==> config.mk <==
export PLATFORM = asap7
export DESIGN_NAME = elevator_controller_flat
export DESIGN_NICKNAME = d
export VERILOG_FILES = /design/src/rtl/elevator_if.sv /design/src/rtl/elevator_controller.sv /design/src/flat_wrapper.sv
export SDC_FILE = /design/constraint.sdc
export NUM_CORES = 1
export LEC_CHECK = 0
export ABC_CLOCK_PERIOD_IN_PS = 500
export BUFFER_PORTS_ARGS = -buffer_cell BUFx2_ASAP7_75t_R
export CAP_MARGIN = 10
export CORE_ASPECT_RATIO = 1.5
export CORE_MARGIN = 1
export CORE_UTILIZATION = 50
export CORNER = BC
export CTS_CLUSTER_SIZE = 20
export DETAILED_ROUTE_END_ITERATION = 8
export PLACE_DENSITY = 0.72
export SYNTH_ARGS = -nofsm -noshare
export SYNTH_HDL_FRONTEND = slang
export SYNTH_SLANG_ARGS = --single-unit
==> constraint.sdc <==
# times in ps, capacitances in fF
create_clock -name clk -period 500 [get_ports clk]
set_clock_uncertainty 10 [all_clocks]
set_input_delay 100 -clock clk [delete_from_list [all_inputs] [get_ports clk]]
set_output_delay 100 -clock clk [all_outputs]
set_load 2 [all_outputs]
==> src/rtl/elevator_if.sv <==
// Request/status bundle between the elevator controller and its requester.
// The requester drives the strobe and floor; the controller drives everything else.
interface elevator_if #(
    parameter int NUM_FLOORS = 10,
    parameter int FLOOR_W    = 4
);
    logic                  req_valid;
    logic [FLOOR_W-1:0]    req_floor;
    logic [FLOOR_W-1:0]    current_floor;
    logic                  moving_up;
    logic                  moving_down;
    logic                  door_open;
    logic                  arrive;
    logic [NUM_FLOORS-1:0] pending;

    modport master (
        output req_valid, req_floor,
        input  current_floor, moving_up, moving_down, door_open, arrive, pending
    );

    modport slave (
        input  req_valid, req_floor,
        output current_floor, moving_up, moving_down, door_open, arrive, pending
    );
endinterface

==> src/rtl/elevator_controller.sv <==
// Multi-floor elevator controller: latches requests into a pending bitmap and
// serves them with SCAN scheduling, timed door phase and an arrival pulse.
module elevator_controller #(
    parameter int NUM_FLOORS   = 10,
    parameter int FLOOR_W      = 4,
    parameter int TRAVEL_TICKS = 16,
    parameter int DOOR_TICKS   = 8
) (
    input  logic      clk,
    input  logic      reset,
    elevator_if.slave bus
);
    localparam int MAX_TICKS = (TRAVEL_TICKS > DOOR_TICKS) ? TRAVEL_TICKS : DOOR_TICKS;
    localparam int TIMER_W   = (MAX_TICKS > 1) ? $clog2(MAX_TICKS) : 1;
    localparam logic [TIMER_W-1:0] TRAVEL_LAST = TIMER_W'(TRAVEL_TICKS - 1);
    localparam logic [TIMER_W-1:0] DOOR_LAST   = TIMER_W'(DOOR_TICKS - 1);
    localparam logic [FLOOR_W-1:0] TOP_FLOOR   = FLOOR_W'(NUM_FLOORS - 1);

    typedef enum logic [1:0] {IDLE, MOVE_UP, MOVE_DOWN, DOOR_OPEN} state_t;

    state_t                state_q,   state_d;
    logic [FLOOR_W-1:0]    floor_q,   floor_d;
    logic [NUM_FLOORS-1:0] pending_q, pending_d;
    logic [TIMER_W-1:0]    timer_q,   timer_d;
    logic                  last_up_q, last_up_d;
    logic                  arrive_q,  arrive_d;

    logic [NUM_FLOORS-1:0] above_vec, below_vec, cur_onehot, req_vec;
    logic                  any_above, any_below, any_here, door_hit;

    // Per-floor decode; out-of-range request floors match no bit and are dropped.
    genvar gi;
    generate
        for (gi = 0; gi < NUM_FLOORS; gi++) begin : g_floor
            assign above_vec[gi]  = pending_q[gi] && (gi > int'(floor_q));
            assign below_vec[gi]  = pending_q[gi] && (gi < int'(floor_q));
            assign cur_onehot[gi] = (int'(floor_q) == gi);
            assign req_vec[gi]    = bus.req_valid && (int'(bus.req_floor) == gi);
        end
    endgenerate

    assign any_above = |above_vec;
    assign any_below = |below_vec;
    assign any_here  = |(pending_q & cur_onehot);
    assign door_hit  = bus.req_valid && (bus.req_floor == floor_q);

    always_ff @(posedge clk) begin
        if (reset) begin
            state_q   <= IDLE;
            floor_q   <= '0;
            pending_q <= '0;
            timer_q   <= '0;
            last_up_q <= 1'b1;
            arrive_q  <= 1'b0;
        end else begin
            state_q   <= state_d;
            floor_q   <= floor_d;
            pending_q <= pending_d;
            timer_q   <= timer_d;
            last_up_q <= last_up_d;
            arrive_q  <= arrive_d;
        end
    end

    always_comb begin
        state_d   = state_q;
        floor_d   = floor_q;
        timer_d   = timer_q;
        last_up_d = last_up_q;
        unique case (state_q)
            IDLE: begin
                timer_d = '0;
                if (any_here) begin
                    state_d = DOOR_OPEN;
                end else if (any_above && (last_up_q || !any_below)) begin
                    state_d   = MOVE_UP;
                    last_up_d = 1'b1;
                end else if (any_below) begin
                    state_d   = MOVE_DOWN;
                    last_up_d = 1'b0;
                end
            end
            // Timer value 0 is the evaluation cycle that follows every step.
            MOVE_UP: begin
                timer_d = timer_q + TIMER_W'(1);
                if (timer_q == '0 && any_here) begin
                    state_d = DOOR_OPEN;
                    timer_d = '0;
                end else if (timer_q == '0 && !any_above) begin
                    state_d = IDLE;
                    timer_d = '0;
                end else if (timer_q == TRAVEL_LAST) begin
                    timer_d = '0;
                    if (floor_q == TOP_FLOOR) state_d = IDLE;
                    else                      floor_d = floor_q + FLOOR_W'(1);
                end
            end
            MOVE_DOWN: begin
                timer_d = timer_q + TIMER_W'(1);
                if (timer_q == '0 && any_here) begin
                    state_d = DOOR_OPEN;
                    timer_d = '0;
                end else if (timer_q == '0 && !any_below) begin
                    state_d = IDLE;
                    timer_d = '0;
                end else if (timer_q == TRAVEL_LAST) begin
                    timer_d = '0;
                    if (floor_q == '0) state_d = IDLE;
                    else               floor_d = floor_q - FLOOR_W'(1);
                end
            end
            DOOR_OPEN: begin
                timer_d = timer_q + TIMER_W'(1);
                if (door_hit) begin
                    timer_d = '0;
                end else if (timer_q == DOOR_LAST) begin
                    state_d = IDLE;
                    timer_d = '0;
                end
            end
        endcase
    end

    // While the door is (or is about to be) open, the current floor's bit is
    // cleared every cycle, so a same-cycle request for it never survives.
    always_comb begin
        pending_d = pending_q | req_vec;
        if (state_d == DOOR_OPEN) pending_d = pending_d & ~cur_onehot;
        arrive_d  = (state_d == DOOR_OPEN) && (state_q != DOOR_OPEN);

        bus.current_floor = floor_q;
        bus.moving_up     = (state_q == MOVE_UP);
        bus.moving_down   = (state_q == MOVE_DOWN);
        bus.door_open     = (state_q == DOOR_OPEN);
        bus.arrive        = arrive_q;
        bus.pending       = pending_q;
    end
endmodule

==> src/flat_wrapper.sv <==
// flat-port wrapper written by rule: the top's interface ports become plain ports
module elevator_controller_flat 
#(
    parameter int NUM_FLOORS   = 10,
    parameter int FLOOR_W      = 4,
    parameter int TRAVEL_TICKS = 16,
    parameter int DOOR_TICKS   = 8
)
  (clk, reset, bus_req_valid, bus_req_floor, bus_current_floor, bus_moving_up, bus_moving_down, bus_door_open, bus_arrive, bus_pending);
  elevator_if #(.NUM_FLOORS(NUM_FLOORS), .FLOOR_W(FLOOR_W)) bus_i ();
  input  logic clk;
  input  logic reset;
  input wire logic [$bits(bus_i.req_valid)-1:0] bus_req_valid;
  input wire logic [$bits(bus_i.req_floor)-1:0] bus_req_floor;
  output wire logic [$bits(bus_i.current_floor)-1:0] bus_current_floor;
  output wire logic [$bits(bus_i.moving_up)-1:0] bus_moving_up;
  output wire logic [$bits(bus_i.moving_down)-1:0] bus_moving_down;
  output wire logic [$bits(bus_i.door_open)-1:0] bus_door_open;
  output wire logic [$bits(bus_i.arrive)-1:0] bus_arrive;
  output wire logic [$bits(bus_i.pending)-1:0] bus_pending;
  assign bus_i.req_valid = bus_req_valid;
  assign bus_i.req_floor = bus_req_floor;
  assign bus_current_floor = bus_i.current_floor;
  assign bus_moving_up = bus_i.moving_up;
  assign bus_moving_down = bus_i.moving_down;
  assign bus_door_open = bus_i.door_open;
  assign bus_arrive = bus_i.arrive;
  assign bus_pending = bus_i.pending;
  elevator_controller #(.NUM_FLOORS(NUM_FLOORS), .FLOOR_W(FLOOR_W), .TRAVEL_TICKS(TRAVEL_TICKS), .DOOR_TICKS(DOOR_TICKS)) u_core (.clk(clk), .reset(reset), .bus(bus_i));
endmodule
======== Yosys cells after proc, flatten, opt, wreduce, memory -nomap -nowiden ========
Index checks and enable logic that the tools add are counted.
storage, ports and cells
  bits in writable memories ............... 0
  flip-flop bits (word level) ............. 22
  memories ................................ 0
  logic and storage cells ................. 152
  bits in latches ......................... 0
  output and inout port bits .............. 18
  ROM bits ................................ 0
cells by class
  multipliers ............................. 0
  shift-type cells ........................ 0
  div/mod/pow operators ................... 0
  add/sub/neg operators ................... 3
  reduce and logical (&&, ||, !) cells .... 50
  order comparisons ....................... 19
  bitwise operators ....................... 5
  equal/unequal tests ..................... 35
  mux-type cells .......................... 34
operators with widths
  operator             number
  $mux 4               15
  $eq 4x4->1 const B   14
  $logic_and 1x1->1    35
  $mux 2               13
  $and 10x10->10       2
  $eq 4x3->1 const B   5
  $reduce_or 10->1     2
  $gt 3x4->1 const A   4
  $logic_not 4->1      4
  $lt 3x4->1 const A   4
  $pmux 4 s4           1
  $ne 2x2->1 const B   7
  $mux 10              1
  $not 10->10          1
  $or 10x10->10        1
  $reduce_and 9->1     1
  $reduce_or 9->1      1
  $add 4x1->4 const B  2
  $eq 4x2->1 const B   2
  $gt 2x4->1 const A   2
  $gt 4x4->1 const A   2
  $lt 1x4->1 const A   2
  $lt 2x4->1 const A   2
  $lt 4x4->1 const A   2
  15 further kinds     21

======== Depth between registers and ports, before layout ========
Gate-level depths: netlist of the first run.
  depth in word-level cells ............... 11
  depth in mapped cells ................... 9

======== Worst setup path after synthesis of the first run ========
No wires, ideal clock.
  path type ............................... input to register
  start ................................... input bus_req_floor[3]
  end ..................................... register u_core.pending_q[6], in the netlist u_core.bus.pending[6]
  path slack .............................. 216.3 ps
  cell stages on the path ................. 8
  arrival ................................. 260.9 ps
  library setup time ...................... 12.9 ps
  buffers on the path ..................... 1
  path through ............................ BUFx3 XOR2x2 AND5x1 OR3x1 OA21x2 OA21x2 AND2x4 AOI221x1
between the ends
  longest elaborated chain between the ends .. 6
RTL lines
  element                 RTL line                    RTL
  start: declaration      flat_wrapper.sv:14          input wire logic [$bits(bus_i.req_floor)-1:0] bus_req_floor;
  $eq 4x4->1              elevator_controller.sv:45   assign door_hit = bus.req_valid && (bus.req_floor == floor_q);
  $logic_and 1x1->1       elevator_controller.sv:45
  $mux 2                  elevator_controller.sv:114  if (door_hit) begin
  $pmux 2 s4              elevator_controller.sv:70   unique case (state_q)
  $eq 2x2->1              elevator_controller.sv:128  if (state_d == DOOR_OPEN) pending_d = pending_d & ~cur_onehot;
  $mux 10 (*)             elevator_controller.sv:128
  end signal: assignment  elevator_controller.sv:58   pending_q <= pending_d;
  end: declaration        elevator_controller.sv:23   logic [NUM_FLOORS-1:0] pending_q, pending_d;
Every way passes the cells marked *; elsewhere a longest branch is shown, timed or not.
A chain may end at the register's enable or synchronous reset.

======== Final worst setup path of the first run ========
  start ................................... register u_core.floor_q[3], in the netlist u_core.bus.current_floor[3]
  end ..................................... output bus_current_floor[3]
RTL lines
  element                   RTL line                   RTL
  start: declaration        elevator_controller.sv:22  logic [FLOOR_W-1:0] floor_q, floor_d;
  start signal: assignment  elevator_controller.sv:57  floor_q <= floor_d;
  end: declaration          flat_wrapper.sv:15         output wire logic [$bits(bus_i.current_floor)-1:0] bus_current_floor;
No word-level cell between the ends.

==> impl_metrics.ini, run 1 <==
[logic_synthesis]
synth_fa_ha_area_share_pct = 0
ys_ff_latch = 22
yosysWarningCount = 1
synth_area_leader_cell = DFFHQNx1
synth_comb_area_leader = compound AO/OA/AOI/OAI gates
netlist.area_leader.share_pct = 23.3
syn_nets = 231
netlist_top_cells_area = DFFHQNx1 23%, AOI221x1 6.7%, AO21x1 4.4%
synth_ff_type = DFFHQNx1
synth_compound_area_share_pct = 33.7
synth-simple-area-share_pct = 28.8
ys_seq_area_share_pct = 23.3
ys_types = 46
postSynthAreaPerCell_sq_um = 0.123
synthArstFlopShare_pct = 0
syn_inst = 224
syn_area_sq_um = 27.6
synth_xor_xnor_area_share_pct = 3.49

[place]
dp_slack_ps = 203
io_buffers = 24
dpl.hpwl_um = 435
gp_congestion = 0.551

[timing]
drv_slew = 0
max_slew_margin_pct = 54.3
hold_viol = 0
tightest_slew_ps = 146
fmax_ghz = 3.35
post-route-period-util_pct = 59.6
finalSetupViolations = 0
worst_slack_ps = 202
fin_tns_setup_ps = 0
fin_crit_ps = 298
rsz0062_at_grt = false

[cts]
clockBufferDepth = 2
cts.sinks = 22
cts_resized = 0
cts_buffers = 3
cts_setup_buffers = 0
cts_hold_buf = 0
root_buffer = BUFx2
cts_max_level = 1
cts_tree = built
clk_pin_slew_ps = 30
insertion_delay_ps = 39

[hold_path]
hold_depth = 1
min-delay-start = u_core.bus.pending[3]$_SDFF_PP0_
hold-path-endpoint = u_core.bus.pending[3]$_SDFF_PP0_
hp-class = flip-flop to flip-flop

[worst_setup_path]
cp_data_arrival_time_ps = 188
critPathTopFamily = flip-flops
slowest_stage = DFFHQNx1
worstSetupEndpointType = primary output
rrSetupSlack_ps = 210
critPathMaxStageDelay_ps = 90
crit_path_start_kind = flip-flop
r2r_start = u_core.bus.current_floor[0]$_SDFFE_PP0P_
worstPathCellList = INVx1 -> BUFx2
crit_type = flip-flop to primary output
critPathMaxFanout = 24
cp.required_ps = 390
reg2regPathDepth = 7
timing.rr.end = u_core.bus.pending[4]$_SDFF_PP0_
cp_num_buf_inv = 2

[global_route]
grt_usage_pct = 7.99
overflow = 0
grt_pass1_wl_um = 909
grt_max_degree = 25
grt_pass1_vias = 1964

[die]
die_area_sq_um = 89.4
die_y_um = 11.1
coreArea_sq_um = 53.4
num_rows = 33
fp.dieW_um = 8.06
pin_count = 25
start_util_pct = 51.6

[power_and_ir_drop]
fin_total_pwr_uw = 194
p_leak_nw = 19.0
p_per_area_nw_per_um2 = 6500
vdd_drop_max_mv = 1.41

[final_layout]
drive_gt1_share_pct = 39.2
diodes = 0
area_growth_pct = 8.47
utilization_pct = 56.0
nets = 248

[run]
maxCapViolCount = 0

[drt]
drtIter0Drc = 20
wl_per_cell_um = 1.84
remaining_drc_errors = 0
via_per_inst = 6.80
antenna_left = 0
drt_wl_total_um = 562
detailedRoute.firstPassIterationCount = 2
num_vias = 2081

[outcome]
status = finished clean
[cell usage in the layout (no fill, tap or decap), types with 2 or more instances in the layout]
master,Yosys,final
OR3x1,7,7
OA211x2,8,8
AND4x1,5,5
BUFx2,2,27
OAI21x1,6,6
AO21x2,6,6
OR2x2,6,6
INVx2,3,3
AND3x1,10,10
OR2x4,3,3
OR5x1,2,2
INVx1,26,26
AND4x2,2,2
AND2x2,13,13
OA21x2,8,8
NOR2x1,13,13
OR4x1,4,4
AO21x1,14,14
OR3x2,2,2
AND5x1,2,2
AOI211x1,3,3
AOI21x1,6,6
DFFHQNx1,22,22
XOR2x2,5,5
AOI221x1,9,9
AO221x1,2,2
NAND2x1,10,10
AO22x1,2,2
[worst reg2reg max path: stages, from the launching register on]
cell and delay (ps):
DFFHQNx1 93, AND2x2 40, AO22x1 21, AO222x2 30, OR3x1 26, OA21x2 24, AND2x4 21, AOI221x1 16
[per-layer routing]
metal / up-vias / GRT usage, % / wire [um]
M3: 110 / 19.3 / 320
M4: 22 / 1.33 / 33
M1: 840 / - / -
M7: - / 0 / 0
M2: 1109 / 15.0 / 190
M6: 0 / 0 / 0
M5: 0 / 2.54 / 17
[final cells by class]
type                       count  area, sq um
clock inverter                 1       0.0729
timing repair buffer          24         1.75
fill                         319         23.5
tap                           66         1.92
sequential                    22         6.42
clock buffer                   3        0.219
inverter                      29         1.31
multi-input combinational    161         18.2
[Yosys cell counts, drive strengths merged (2+ instances only)]
| master | instances |
|---|---|
| AND5 | 2 |
| INV | 29 |
| AOI211 | 3 |
| OA21 | 8 |
| OA211 | 8 |
| OR5 | 2 |
| OAI21 | 6 |
| BUF | 12 |
| AOI21 | 6 |
| OR4 | 5 |
| XOR2 | 5 |
| AOI221 | 9 |
| OR3 | 9 |
| DFFHQN | 22 |
| AO21 | 20 |
| OR2 | 9 |
| AO221 | 3 |
| NAND2 | 10 |
| AND2 | 14 |
| AND4 | 7 |
| AO22 | 2 |
| AND3 | 11 |
| NOR2 | 14 |
[metrics by stage]
stage                     hold WS (ps)  std cells  instance area, sq um
final                             36.6        306                  29.9
after global routing              39.3        306                  29.9
after CTS                         36.6        306                  29.9
after detailed placement          34.3        302                  29.6
after global placement            34.2        302                  29.6
after floorplan                   32.5        224                  27.6
[cell families after synthesis]
logic type / Yosys count
buffers and inverters: 41
XOR/XNOR: 6
flip-flops: 22
AO/OA/AOI/OAI: 72
AND/OR/NAND/NOR: 83
[power by group]
group / switching (mW) / internal [mW] / total [mW]
combinational: 0.0483 / 0.0327 / 0.0810
sequential: 0.00548 / 0.0746 / 0.0801
clock: 0.0238 / 0.00941 / 0.0332
[sequential cells by signal, summed over array words and instances, names as in the netlist]
register / flops
u_core.bus.pending: 10
u_core.bus.current_floor: 4
u_core.timer_q: 4
u_core.state_q: 2
u_core.bus.arrive: 1
u_core.last_up_q: 1
[how the worst max path moves through the flow]
stage	startpoint	end	slack, ps	cells past startpoint
2_1_floorplan	bus_req_floor[3]	u_core.bus.pending[6]$_SDFF_PP0_	216	8
3_3_place_gp	bus_req_floor[3]	u_core.bus.pending[6]$_SDFF_PP0_	205	8
3_5_place_dp	bus_req_floor[3]	u_core.bus.pending[6]$_SDFF_PP0_	203	8
4_1_cts	u_core.bus.current_floor[3]$_SDFFE_PP0P_	bus_current_floor[3]	205	2
5_1_grt	u_core.bus.current_floor[0]$_SDFFE_PP0P_	bus_current_floor[0]	197	2
6_report	u_core.bus.current_floor[3]$_SDFFE_PP0P_	bus_current_floor[3]	202	2
Note: power is estimated with default switching activity, not from simulation.
==> run 2, diff against run 1 <==
- ABC_CLOCK_PERIOD_IN_PS: 500 -> 310
- clock period: 500 -> 310 ps (I/O delays scaled with it)
==> impl_metrics.ini, run 2 (synthesis results as in run 1) <==
[die]
coreArea_sq_um = 53.4
die_area_sq_um = 89.4
start_util_pct = 51.6
num_rows = 33
fp.dieW_um = 8.06
die_y_um = 11.1
pin_count = 25

[place]
gp_congestion = 0.557
dpl.hpwl_um = 463
io_buffers = 24

[global_route]
grt_pass1_wl_um = 937
overflow = 0
grt_pass1_vias = 1997
grt_usage_pct = 8.11
grt_max_degree = 25

[timing]
fmax_ghz = 3.80
fin_crit_ps = 263
finalSetupViolations = 0
drv_slew = 0
hold_viol = 0
holdWs_ps = 37.7
fin_tns_setup_ps = 0
tightest_slew_ps = 75.5
max_slew_margin_pct = 76.4
post-route-period-util_pct = 84.9
rsz0062_at_grt = false

[drt]
num_vias = 2044
wl_per_cell_um = 1.83
via_per_inst = 6.57
drtIter0Drc = 27
remaining_drc_errors = 0
antenna_left = 0
detailedRoute.firstPassIterationCount = 3
drt_wl_total_um = 570

[cts]
insertion_delay_ps = 36
clk_pin_slew_ps = 30
cts_max_level = 1
cts.sinks = 22
cts_setup_buffers = 0
cts_resized = 0
cts_hold_buf = 0
cts_tree = built
clockBufferDepth = 2
cts_buffers = 3
root_buffer = BUFx2

[final_layout]
area_growth_pct = 10.2
final_common_cell = BUFx2
mostFrequentLayoutCells = 27 x BUFx2, 26 x INVx1, 22 x DFFHQNx1
largest_reg_flops = 10
drive_gt1_share_pct = 40.4
utilization_pct = 56.9
nFillCells = 329
diodes = 0
nets = 253

[power_and_ir_drop]
power.internal_uw = 194
combinationalPowerShare_pct = 41.6
p_clk_share_pct = 17.7
p_leak_nw = 19.8
vdd_drop_max_mv = 2.19
p_per_area_nw_per_um2 = 10400
swShare_pct = 38.7
power.switching_uw = 123
fin_total_pwr_uw = 317
sequentialPowerShare_pct = 40.7

[worst_setup_path]
crit_type = flip-flop to flip-flop
worstSetupStartpoint = u_core.bus.current_floor[3]$_SDFFE_PP0P_
critPathMaxFanout = 14
cp.required_ps = 330
cp_data_arrival_time_ps = 283
crit_path_start_kind = flip-flop
r2r_start = u_core.bus.current_floor[3]$_SDFFE_PP0P_
worstSetupEndpointType = flip-flop

[hold_path]
min-delay-start = u_core.bus.pending[8]$_SDFF_PP0_
hp-class = flip-flop to flip-flop

[run]
maxCapViolCount = 0

[outcome]
status = finished clean
## run 2: changes by cell type in the layout (fill, tap and decap cells not counted)
cell,delta
BUFx3,+5
BUFx4f,+1
INVx3,-1
## run 2: path summary, 6_finish.rpt
path	end	slack [ps]	cells past startpoint
hold / removal	u_core.bus.pending[8]$_SDFF_PP0_	38	1
setup / recovery	u_core.bus.current_floor[1]$_SDFFE_PP0P_	47	7
setup reg to reg	u_core.bus.current_floor[1]$_SDFFE_PP0P_	47	7
hold reg to reg	u_core.bus.pending[8]$_SDFF_PP0_	38	1
## run 2: power groups by stage
stage | sequential (mW) | combinational [mW] | clock (mW)
final | 0.129 | 0.132 | 0.0561
after global routing | 0.130 | 0.137 | 0.0586
after CTS | 0.129 | 0.132 | 0.0569
after detailed placement | 0.133 | 0.132 | 0
after global placement | 0.133 | 0.131 | 0
after floorplan | 0.132 | 0.112 | 0
## run 2: metrics by stage
stage,cells,setup slack (ps),instance area (sq um)
after floorplan,224,64.3,27.6
after global placement,307,46.6,30.0
after detailed placement,307,47.2,30.0
after CTS,311,48.9,30.4
after global routing,311,39.1,30.4
final,311,46.9,30.4
## run 2: critical path, cell delays in order, from the launching register on
cell and delay, ps:
DFFHQNx1 71, BUFx3 31, OA222x2 28, AND4x2 32, AO21x2 28, OR2x4 25
AO21x1 13, AO21x2 14
## run 2: metal layers
metal	wire length [um]	global-route usage (%)	vias to the layer above
M1	-	-	850
M2	193	15.3	1105
M3	335	19.8	72
M4	27	1.33	17
M5	14	2.16	0
M6	0	0	0
M7	0	0	-
## run 2: layout make-up
class / instances / area, sq um / area share, %
Multi-Input combinational cell: 161 / 18.2 / 59.9
Timing Repair Buffer: 29 / 2.19 / 7.20
Inverter: 29 / 1.31 / 4.32
Tap cell: 66 / 1.92 / 6.34
Clock buffer: 4 / 0.335 / 1.10
Sequential cell: 22 / 6.42 / 21.1
==> run 3, diff against run 2 <==
- ABC_CLOCK_PERIOD_IN_PS: 310 -> 225
- PLACE_DENSITY: 0.72 -> 0.74
- clock period: 310 -> 225 ps (I/O delays scaled with it)
==> impl_metrics.ini, run 3 (synthesis results as in run 1) <==
[place]
post_dp_cell_area_sq_um = 33.4
dpl.hpwl_um = 503
io_buffers = 24
gp_congestion = 0.567
dp_slack_ps = -6.35

[die]
fp.dieW_um = 8.06
coreArea_sq_um = 53.4
num_rows = 33
die_area_sq_um = 89.4
pin_count = 25
die_y_um = 11.1
start_util_pct = 51.6

[cts]
clockBufferDepth = 2
cts_max_level = 1
cts_buffers = 3
cts.sinks = 22
insertion_delay_ps = 38
clk_pin_slew_ps = 30
cts_hold_buf = 0
root_buffer = BUFx2
cts_tree = built

[timing]
fmax_ghz = 4.33
tightest_slew_ps = 50.3
max_slew_margin_pct = 84.3
fin_crit_ps = 231
finalSetupViolations = 16
rsz0062_at_grt = true
fin_tns_setup_ps = -63.7
worst_slack_ps = -6.18
post-route-period-util_pct = 103
hold_viol = 0
drv_slew = 0

[final_layout]
final_area_sq_um = 34.9
nFillCells = 313
largest_reg_flops = 10
drive_gt1_share_pct = 50.3
final_common_cell = BUFx3
seqCellArea_sq_um = 6.43
nets = 294
area_growth_pct = 26.7
diodes = 0
mostFrequentLayoutCells = 34 x BUFx3, 29 x BUFx2, 25 x INVx1
multi_input_area_sq_um = 18.6

[worst_setup_path]
cp.required_ps = 255
critPathMaxFanout = 12
worstPathCellList = BUFx6f -> AND3x4 -> OA222x2 -> AND4x2 -> AO21x2 -> NOR2x2 -> OA211x2 -> AO21x2
worstSetupEndpointType = flip-flop
slowest_stage = DFFHQNx1
crit_path_start_kind = flip-flop
critPathMaxStageDelay_ps = 44
cp_data_arrival_time_ps = 261
critPathTopFamily = compound AO/OA/AOI/OAI gates
cp_num_buf_inv = 1
crit_top_cell = AO21x2
crit_type = flip-flop to flip-flop

[drt]
drtIter0Drc = 34
remaining_drc_errors = 0
detailedRoute.firstPassIterationCount = 2
route.m3.wl_um = 382
drt_wl_total_um = 643
wl_m4_um = 42
via_per_inst = 6.73
wl_per_cell_um = 1.83
wl_m2_um = 200
num_vias = 2370
antenna_left = 0

[global_route]
grt_usage_pct = 8.78
grt_max_degree = 17
grt_pass1_vias = 2162
grt_pass1_wl_um = 1000
overflow = 0

[outcome]
status = finished, violations left
violations = negative setup slack

[power_and_ir_drop]
fin_total_pwr_uw = 472
p_leak_nw = 27.0
p_per_area_nw_per_um2 = 13500
vdd_drop_max_mv = 4.37

[run]
maxCapViolCount = 0

[hold_path]
hp-class = input port to flip-flop
-- run 3: path summary, 6_finish.rpt --
| kind | from | endpoint | slack [ps] | cells past startpoint |
|---|---|---|---|---|
| max | u_core.bus.current_floor[2]$_SDFFE_PP0P_ | u_core.bus.current_floor[0]$_SDFFE_PP0P_ | -6 | 8 |
| min | reset | u_core.bus.pending[7]$_SDFF_PP0_ | 26 | 4 |
| max reg2reg | u_core.bus.current_floor[2]$_SDFFE_PP0P_ | u_core.bus.current_floor[0]$_SDFFE_PP0P_ | -6 | 8 |
| min reg2reg | u_core.bus.pending[3]$_SDFF_PP0_ | u_core.bus.pending[3]$_SDFF_PP0_ | 37 | 1 |
-- run 3: per-stage QoR --
step                std cells  hold WS (ps)  util [%]
floorplan                 224          32.5         -
global placement          337          34.8      62.5
detailed placement        337          34.5      62.5
CTS                       346          26.4      64.2
global route              352          27.5      65.4
finish                    352          26.3      65.4
-- run 3: worst register-to-register path, stage by stage, from the launching register on --
cell and delay, ps:
DFFHQNx1 44, BUFx6f 18, AND3x4 29, OA222x2 25, AND4x2 27, AO21x2 21
NOR2x2 15, OA211x2 26, AO21x2 19
-- run 3: layout make-up --
type | instances | share of cell area (%)
Multi-Input combinational cell | 162 | 53.4
Clock buffer | 3 | 0.626
Timing Repair Buffer | 69 | 18.0
Clock inverter | 1 | 0.209
Tap cell | 66 | 5.51
Inverter | 29 | 3.80
Sequential cell | 22 | 18.4
-- run 3: timing repair --
item	CTS	global route
cloned	2	1
endpoints found under the setup margin	13	21
pin swaps	9	6
resized for setup	6	1
setup buffers	3	5
endpoints found under the hold margin	0	0
-- run 3: power by group --
part	internal, mW	total [mW]	switching (mW)	leakage, nW
clock network	0.0209	0.0728	0.0519	0.179
logic	0.0977	0.222	0.124	23.2
registers	0.166	0.177	0.0113	3.62
total	0.284	0.472	0.187	27.0
-- run 3: routing by layer --
metal / GRT usage [%] / share of wire [%] / vias to the layer above
M1: - / - / 933
M2: 15.3 / 31 / 1286
M3: 22.3 / 59 / 129
M4: 1.65 / 6.5 / 22
M5: 2.54 / 2.6 / 0
M6: 0 / 0 / 0
M7: 0 / 0 / -
